File: config.mk
export PLATFORM = asap7
export DESIGN_NAME = fifo_axis_reader
export DESIGN_NICKNAME = d
export VERILOG_FILES = /design/src/rtl/fifo_axis_reader.sv
export SDC_FILE = /design/constraint.sdc
export NUM_CORES = 1
export LEC_CHECK = 0
export BUFFER_PORTS_ARGS = -buffer_cell BUFx2_ASAP7_75t_R
export CAP_MARGIN = 20
export CORE_MARGIN = 1.5
export CORE_UTILIZATION = 40
export CORNER = BC
export DETAILED_ROUTE_END_ITERATION = 16
export PLACE_DENSITY_LB_ADDON = 0.3
export SYNTH_ARGS = -nofsm -noshare
export SYNTH_HDL_FRONTEND = slang
export SYNTH_SLANG_ARGS = --single-unit
File: constraint.sdc
# times in ps, capacitances in fF
create_clock -name clk -period 410 [get_ports clk]
set_input_delay 61.5 -clock clk [delete_from_list [all_inputs] [get_ports clk]]
set_output_delay 61.5 -clock clk [all_outputs]
set_load 2 [all_outputs]
File: src/rtl/fifo_axis_reader.sv
// fifo_axis_reader: drains a one-cycle-latency FIFO read port into an
// AXI-Stream master. A 3-entry skid queue absorbs up to three outstanding
// reads, so the read strobe never depends on m_axis_tready and one beat per
// cycle is sustained. TLAST is framed from a programmable packet length.
//
// Ports:
//   clk, reset          - clock, synchronous active-high reset
//   fifo_rd_en          - read strobe to the FIFO controller (combinational)
//   fifo_rd_data        - FIFO data, valid the cycle after an accepted read
//   fifo_empty          - FIFO empty flag, honoured in the same cycle
//   fifo_rd_err         - FIFO rejects the current read (read-from-empty)
//   pkt_len             - beats per packet, 0 = unframed stream
//   m_axis_tvalid/tready/tdata/tlast - AXI-Stream master
//   rd_err_count        - saturating count of rejected reads
module fifo_axis_reader #(
  parameter int unsigned DATA_WIDTH = 32,
  parameter int unsigned LEN_WIDTH  = 16
) (
  input  logic                  clk,
  input  logic                  reset,
  output logic                  fifo_rd_en,
  input  logic [DATA_WIDTH-1:0] fifo_rd_data,
  input  logic                  fifo_empty,
  input  logic                  fifo_rd_err,
  input  logic [LEN_WIDTH-1:0]  pkt_len,
  output logic                  m_axis_tvalid,
  input  logic                  m_axis_tready,
  output logic [DATA_WIDTH-1:0] m_axis_tdata,
  output logic                  m_axis_tlast,
  output logic [15:0]           rd_err_count
);

  localparam int unsigned DEPTH  = 3;
  localparam int unsigned CNT_W  = 2;
  localparam int unsigned ERR_W  = 16;
  localparam logic [ERR_W-1:0] ERR_MAX = {ERR_W{1'b1}};

  // Queue storage; entry 0 is the head presented on the stream.
  logic [DATA_WIDTH-1:0] q_mem [DEPTH];
  logic [DATA_WIDTH-1:0] q_d   [DEPTH];

  logic [CNT_W-1:0]     count_q,    count_d;
  logic                 valid_q,    valid_d;
  logic                 inflight_q, inflight_d;
  logic [LEN_WIDTH-1:0] beat_cnt_q, beat_cnt_d;
  logic [ERR_W-1:0]     err_cnt_q,  err_cnt_d;

  logic             push;
  logic             pop;
  logic             tlast_c;
  logic [CNT_W:0]   credit_used;
  logic [CNT_W-1:0] wr_idx;

  // Credits: entries held plus the read still in flight must fit the queue.
  assign credit_used = {1'b0, count_q} + (CNT_W+1)'(inflight_q);
  assign fifo_rd_en  = ~reset & ~fifo_empty & (credit_used < (CNT_W+1)'(DEPTH));

  assign push = inflight_q;
  assign pop  = valid_q & m_axis_tready;

  // Last beat of a packet; never set for an unframed stream.
  assign tlast_c = (pkt_len != '0) && (beat_cnt_q == pkt_len - LEN_WIDTH'(1));

  // Tail slot for the incoming word, accounting for a same-cycle pop.
  assign wr_idx = pop ? (count_q - CNT_W'(1)) : count_q;

  // Queue next state: shift on pop, then write the returning word at the tail.
  always_comb begin
    for (int i = 0; i < int'(DEPTH); i++) begin
      q_d[i] = q_mem[i];
    end
    if (pop) begin
      q_d[0] = q_mem[1];
      q_d[1] = q_mem[2];
    end
    if (push) begin
      case (wr_idx)
        2'd0:    q_d[0] = fifo_rd_data;
        2'd1:    q_d[1] = fifo_rd_data;
        2'd2:    q_d[2] = fifo_rd_data;
        default: ;
      endcase
    end
  end

  // Occupancy, valid, in-flight tracking, beat framing and error counter.
  always_comb begin
    count_d    = count_q;
    valid_d    = valid_q;
    inflight_d = 1'b0;
    beat_cnt_d = beat_cnt_q;
    err_cnt_d  = err_cnt_q;

    case ({push, pop})
      2'b10:   count_d = count_q + CNT_W'(1);
      2'b01:   count_d = count_q - CNT_W'(1);
      default: count_d = count_q;
    endcase
    valid_d = (count_d != '0);

    // A rejected read returns no data, so it must not occupy a credit.
    inflight_d = fifo_rd_en & ~fifo_rd_err;

    if (pop) begin
      beat_cnt_d = tlast_c ? '0 : beat_cnt_q + LEN_WIDTH'(1);
    end

    if (fifo_rd_en && fifo_rd_err && (err_cnt_q != ERR_MAX)) begin
      err_cnt_d = err_cnt_q + ERR_W'(1);
    end
  end

  // State registers; reset discards queued words and any read in flight.
  always_ff @(posedge clk) begin
    if (reset) begin
      for (int i = 0; i < int'(DEPTH); i++) begin
        q_mem[i] <= '0;
      end
      count_q    <= '0;
      valid_q    <= 1'b0;
      inflight_q <= 1'b0;
      beat_cnt_q <= '0;
      err_cnt_q  <= '0;
    end else begin
      for (int i = 0; i < int'(DEPTH); i++) begin
        q_mem[i] <= q_d[i];
      end
      count_q    <= count_d;
      valid_q    <= valid_d;
      inflight_q <= inflight_d;
      beat_cnt_q <= beat_cnt_d;
      err_cnt_q  <= err_cnt_d;
    end
  end

  assign m_axis_tvalid = valid_q;
  assign m_axis_tdata  = q_mem[0];
  assign m_axis_tlast  = tlast_c;
  assign rd_err_count  = err_cnt_q;

endmodule

# [After elaboration in Yosys (flattened, before gate mapping)]
# Memory sizes are Yosys's and may differ from the RTL's.
# Index checks and enable logic that the tools add are counted.
[totals] elab_cells=49 input_bits=53 ramBits=96 memories=1 output_inout_bits=51 ff_bits=36
[mem_list] memory="q_mem" depth=3 width=32 rd=3 rd_ports_with_merged_regs=0 wr=3 line_no="39" source="logic [DATA_WIDTH-1:0] q_mem [DEPTH];"
[op_classes] magnitude_cmp=1 eq_ne=6 n_bitwise=10 reduce_logical=6 n_addsub=6 n_mux=14
[ops] operator="2-to-1 mux 32 bit" n=6
[ops] operator="2-to-1 mux 96 bit" n=1
[ops] operator="2-to-1 mux 64 bit" n=1
[ops] operator="adder 16 x 1 -> 16 bit (second input constant)" n=2
[ops] operator="== test 16 bit" n=1
[ops] operator="2-to-1 mux 16 bit" n=1
[ops] operator="!= test 16 bit (second input constant)" n=1
[ops] operator="nonzero test 16 bit" n=1
[ops] operator="subtractor 16 x 1 -> 16 bit (second input constant)" n=1
[ops] operator="bitwise AND 1 bit" n=4
[ops] operator="== test 2 x 1 -> 1 bit (second input constant)" n=2
[ops] operator="== test 2 bit (second input constant)" n=2
[ops] operator="case mux 2 bit (2 select lines)" n=1
[ops] operator="adder 2 x 1 -> 3 bit" n=1
[ops] operator="logical AND 1 bit" n=3
[ops] operator="less-than comparator 3 x 2 -> 1 bit (second input constant)" n=1
[ops] operator="2-to-1 mux 1 bit" n=3
[ops] operator="inverter 1 bit" n=3
[ops] operator="bitwise OR 1 bit" n=3
[ops] operator="adder 2 x 1 -> 2 bit (second input constant)" n=1
[ops] operator="logical NOT 2 bit" n=1
[ops] operator="2-to-1 mux 2 bit" n=1
[ops] operator="nonzero test 2 bit" n=1
[ops] operator="subtractor 2 x 1 -> 2 bit (second input constant)" n=1

# [Depth between registers and ports, before layout]
[depth] ltp_word=6 depth_mapped=8

# [Least setup slack after synthesis]
# Ideal clock, no wire load.
[synth_timing] path_type="input port to output port" from="in pkt_len[8]" to="out m_axis_tlast" slack_ps=125.7 t_arrival_ps=222.8 cell_stages=7 required_time_ps=348.5 path_cell_list="BUFx3 > OR5x1 > OR5x1 > XNOR2x1 > OR4x1 > AOI21x1 > AND2x2"
[synth_via] elab_chain_cells=3 elab_cells_between_ends=4 classes_between="1 x add/sub; 1 x eq/ne; 2 x reduce/logical"
[synth_rtl] element="from (decl)" line_no="25" source="input logic [LEN_WIDTH-1:0] pkt_len,"
[synth_rtl] element="subtractor 16 x 1 -> 16 bit" line_no="62" source="assign tlast_c = (pkt_len != '0) && (beat_cnt_q == pkt_len - LEN_WIDTH'(1));"
[synth_rtl] element="== test 16 bit" line_no="62"
[synth_rtl] element="logical AND 1 bit *" line_no="62"
[synth_rtl] element="to (decl)" line_no="29" source="output logic m_axis_tlast,"
# Mark *: on every way between the ends. The rest lies on a longest branch, timed or not.

# [Final worst setup path]
[layout_timing] from="in pkt_len[5]" to="out m_axis_tlast"
# Same word-level chain as after synthesis.

==> tab_implementation.tex <==
\begin{tabular}{lr}
\hline
Metric & Value \\
\hline
\multicolumn{2}{l}{\textbf{Route}} \\
Average wire length per cell after detail routing & 2.03 µm \\
Via density per instance & between 7 and 8 \\
Total DRC errors in the routed layout & 0 \\
Overall via count from detail\_route & around 7100 \\
Remaining antenna violation count after routing & 0 \\
Total routed wirelength & about 2100 µm \\
First-pass detailed-route iteration total & 3 \\
Number of DRC markers after the initial detailed-route iteration & slightly below 200 \\
\multicolumn{2}{l}{\textbf{Critical path}} \\
Cell with the biggest individual delay on the critical path & OR4x1\_ASAP7\_75t\_R \\
Cell count of the worst reg-to-reg path & 8 \\
Data arrival time of the worst path & roughly 270 ps \\
Required @ worst endpoint & between 300 and 400 ps \\
CP Max Fanout & 11 \\
Worst Setup Start Kind & input port \\
Family with the most delay on the worst path & simple AND/OR/NAND/NOR gates \\
Type of element capturing the critical path & output port \\
Max incr delay on CP & 51 ps \\
Cell depth of the worst setup path & 8 \\
Chain of cells forming the critical path & BUFx2 > OR4x1 > OR5x1 > XNOR2x1 > OR4x1 > AOI21x1 > AND2x2 > BUFx2 \\
Critical path class & in2out \\
Combined buffer and inverter count along the critical path & 2 \\
\multicolumn{2}{l}{\textbf{Power}} \\
Ratio of total power to cell area & 14900 nW/µm² \\
Total net switching power & approximately 0.00053 W \\
Clk network pwr share & a little under a third \\
Sequential cell fraction of total power & a little under two fifths \\
Portion of total power attributed to combinational logic & between 30\% and 40\% \\
Internal power summed over all cells & 0.00122 W \\
Switching fraction of total power & between 30\% and 40\% \\
Peak supply drop & around 4900 µV \\
Leakage & between 70 and 80 nW \\
\multicolumn{2}{l}{\textbf{Global routing}} \\
Maximum number of pins on one net before global-route repair & 66 \\
Number of global-route vias before repair & between 6000 and 7000 \\
Global-route wire length before repair & between 3000 and 4000 µm \\
Tot GR Track Use & just under 7\% \\
GR Overflow Total & 0 \\
\multicolumn{2}{l}{\textbf{Min path}} \\
Hold Crit Depth & 3 \\
Class of the tightest hold or removal check & in2reg \\
\multicolumn{2}{l}{\textbf{Floorplan}} \\
Total I/O pin count & 104 \\
Effective utilization at floorplan & 40.3\% \\
Rows & 60 \\
Die area & around 370 µm² \\
Overall die height & roughly 19 µm \\
Core Region & 264 µm² \\
Horiz. Die Dim & 19.3 µm \\
\multicolumn{2}{l}{\textbf{Final layout}} \\
Nets & just over 900 \\
Fillers & 1341 \\
Total area of sequential cells & between 30 and 40 µm² \\
Multi-input gate area in the final layout & around 59 µm² \\
Fraction of final layout cells sized beyond drive strength 1 & around 40\% \\
Final Cell Area & around 120 µm² \\
Synthesis-to-finish area growth & 10.2\% \\
Number of antenna diodes & 0 \\
\multicolumn{2}{l}{\textbf{Timing}} \\
Summed negative setup slack over all endpoints & 0 ps \\
F\_max & about 3 GHz \\
Max-slew violation count & 0 \\
Final count of negative-setup-slack endpoints & 0 \\
Slew of the pin with the lowest slew margin & $\sim$130 ps \\
Setup repair after global routing missed its margin & no \\
Largest clock skew in the final design & 3.70 ps \\
Relative slew slack & $\sim$60\% \\
Final critical path time including I/O delays and setup & approximately 330 ps \\
Final cycle utilization of the critical path & about four fifths \\
Final count of hold timing violations & 0 \\
\multicolumn{2}{l}{\textbf{Clock tree}} \\
Num CTS Buffers & 17 \\
Count of instances resized after the clock tree is built & 0 \\
Max Root-Sink Buffers & 2 \\
Number of buffers inserted by hold repair at cts & 0 \\
Worst-path clk slew & around 12 ps \\
CTS root buf & BUFx4\_ASAP7\_75t\_R \\
Insertion delay of the later-clocked pin in the worst-skew pair & approximately 62 ps \\
TritonCTS clock tree & built \\
TritonCTS Sinks & about 130 \\
CTS H-Tree Depth & 4 \\
Post-CTS Repair Setup Buffers & 0 \\
\multicolumn{2}{l}{\textbf{Place}} \\
Port Buf Inserts & roughly 100 \\
Placement-stage cell area & $\sim$110 µm² \\
Routability cong. & roughly 0.52 \\
Detailed placer's ending HPWL & approximately 1400 µm \\
\multicolumn{2}{l}{\textbf{Yosys}} \\
Mean cell area of the mapped netlist & about 0.13 µm² \\
Nets in the synthesized netlist & 891 \\
Share of the yosys chip area belonging to registers & between 30\% and 40\% \\
Total of flip-flops plus latches after synthesis & 132 \\
List of most frequent post-synthesis cells & DFFHQNx1\_ASAP7\_75t\_R (132), BUFx2\_ASAP7\_75t\_R (90), AND2x2\_ASAP7\_75t\_R (77), AO21x1\_ASAP7\_75t\_R (74), NAND2x1\_ASAP7\_75t\_R (74) \\
Primary FF master, synth & DFFHQNx1\_ASAP7\_75t\_R \\
Unique masters post-synth & 36 \\
Post-synth top area share & 36.1\% \\
Yosys top cell by area & DFFHQNx1\_ASAP7\_75t\_R \\
Share of synthesized registers carrying an async set or reset & 0\% \\
Leading cell type by number of instances after synthesis & DFFHQNx1\_ASAP7\_75t\_R \\
Number of cells produced by synthesis & 838 \\
Synth top area cells & DFFHQNx1\_ASAP7\_75t\_R (36\%), AND2x2\_ASAP7\_75t\_R (6.3\%), BUFx2\_ASAP7\_75t\_R (6.2\%) \\
Cell area after technology mapping & roughly 110 µm² \\
Yosys warnings & 2 \\
\multicolumn{2}{l}{\textbf{Flow run}} \\
Total of max-cap violations & 0 \\
\multicolumn{2}{l}{\textbf{Outcome}} \\
Result of the run & finished, final reports clean \\
\hline
\end{tabular}
## final timing paths
kind | startpoint | endpoint | slack (ps)
max | pkt_len[5] | m_axis_tlast | 83
min | fifo_rd_err | inflight_q | 13
max reg2reg | m_axis_tvalid | q_mem[0][49] | 136
min reg2reg | rd_err_count[15] | rd_err_count[14] | 38
## logic make-up after synthesis
kind of cell / count (synthesis) / synth area share [%]
simple gates: 318 / 27.3
compound gates: 199 / 21.9
buf+inv: 150 / 8.85
flops: 132 / 36.1
xor+xnor: 39 / 5.90
## final cells by class
cell class                 instances  share of cell area, %
multi-input combinational        556                   50.1
sequential                       132                   32.8
timing repair buffer             114                   7.31
clock buffer                      21                   3.56
tap                              120                   2.98
inverter                          57                   2.14
clock inverter                    11                   1.10
## registers in the layout, summed over array words and instances (netlist names)
signal and count:
inflight_q 1, beat_cnt_q 16, q_mem 96, count_q 2
rd_err_count 16, m_axis_tvalid 1
## routing by layer
layer	part of all wire (%)	routed length [µm]	up-vias	global-route usage (%)
M2	44	903	3871	16.5
M1	-	-	2893	-
M6	0	0	0	0
M5	2.7	56	0	1.60
M3	45	922	315	12.4
M7	0	0	-	0
M4	8.4	172	66	2.64
## power by group through the flow
stage	clock [W]	sequential [W]	combinational [W]
detailed placement	0	0.000660	0.000576
CTS	0.000539	0.000644	0.000578
finish	0.000533	0.000643	0.000572
global route	0.000556	0.000647	0.000604
global placement	0	0.000659	0.000574
floorplan	0	0.000652	0.000522
## worst min-delay path, delay by kind of cell
kind | cells | cell delay [ps]
buffers and inverters | 2 | 15
and+or+nand+nor | 1 | 10
## cells in the final DEF (no fill, tap or decap), types with 2 or more instances in the layout
master / instances
NOR2x1_ASAP7_75t_R: 15
OR4x1_ASAP7_75t_R: 14
OA21x2_ASAP7_75t_R: 4
OAI21x1_ASAP7_75t_R: 9
AND2x2_ASAP7_75t_R: 77
INVx6_ASAP7_75t_R: 3
NOR3x1_ASAP7_75t_R: 2
AOI211x1_ASAP7_75t_R: 35
AND3x1_ASAP7_75t_R: 47
BUFx10_ASAP7_75t_R: 16
AND3x2_ASAP7_75t_R: 5
AOI21x1_ASAP7_75t_R: 35
AO22x1_ASAP7_75t_R: 3
AND4x1_ASAP7_75t_R: 9
NAND2x1_ASAP7_75t_R: 73
BUFx12_ASAP7_75t_R: 3
OR2x2_ASAP7_75t_R: 37
BUFx3_ASAP7_75t_R: 9
BUFx2_ASAP7_75t_R: 103
BUFx6f_ASAP7_75t_R: 2
OR5x1_ASAP7_75t_R: 9
OR3x1_ASAP7_75t_R: 18
INVx1_ASAP7_75t_R: 56
XNOR2x1_ASAP7_75t_R: 2
AO21x1_ASAP7_75t_R: 74
INVx5_ASAP7_75t_R: 4
AND4x2_ASAP7_75t_R: 4
XNOR2x2_ASAP7_75t_R: 26
XOR2x2_ASAP7_75t_R: 11
DFFHQNx1_ASAP7_75t_R: 132
INVx3_ASAP7_75t_R: 3
OA211x2_ASAP7_75t_R: 35
## per-stage QoR
step                      worst slack [ps]  instances  hold WS (ps)  total power (W)  utilization [%]
after floorplan                        126        838          37.0          0.00117                -
after global placement                83.9        979          38.1          0.00123             42.4
after detailed placement              83.2        979          38.6          0.00124             42.4
after CTS                             82.5       1011          11.3          0.00176             44.5
after global routing                  76.6       1011          10.4          0.00181             44.5
final                                 82.8       1011          12.9          0.00175             44.5
Power figures use the tool's default switching activity.
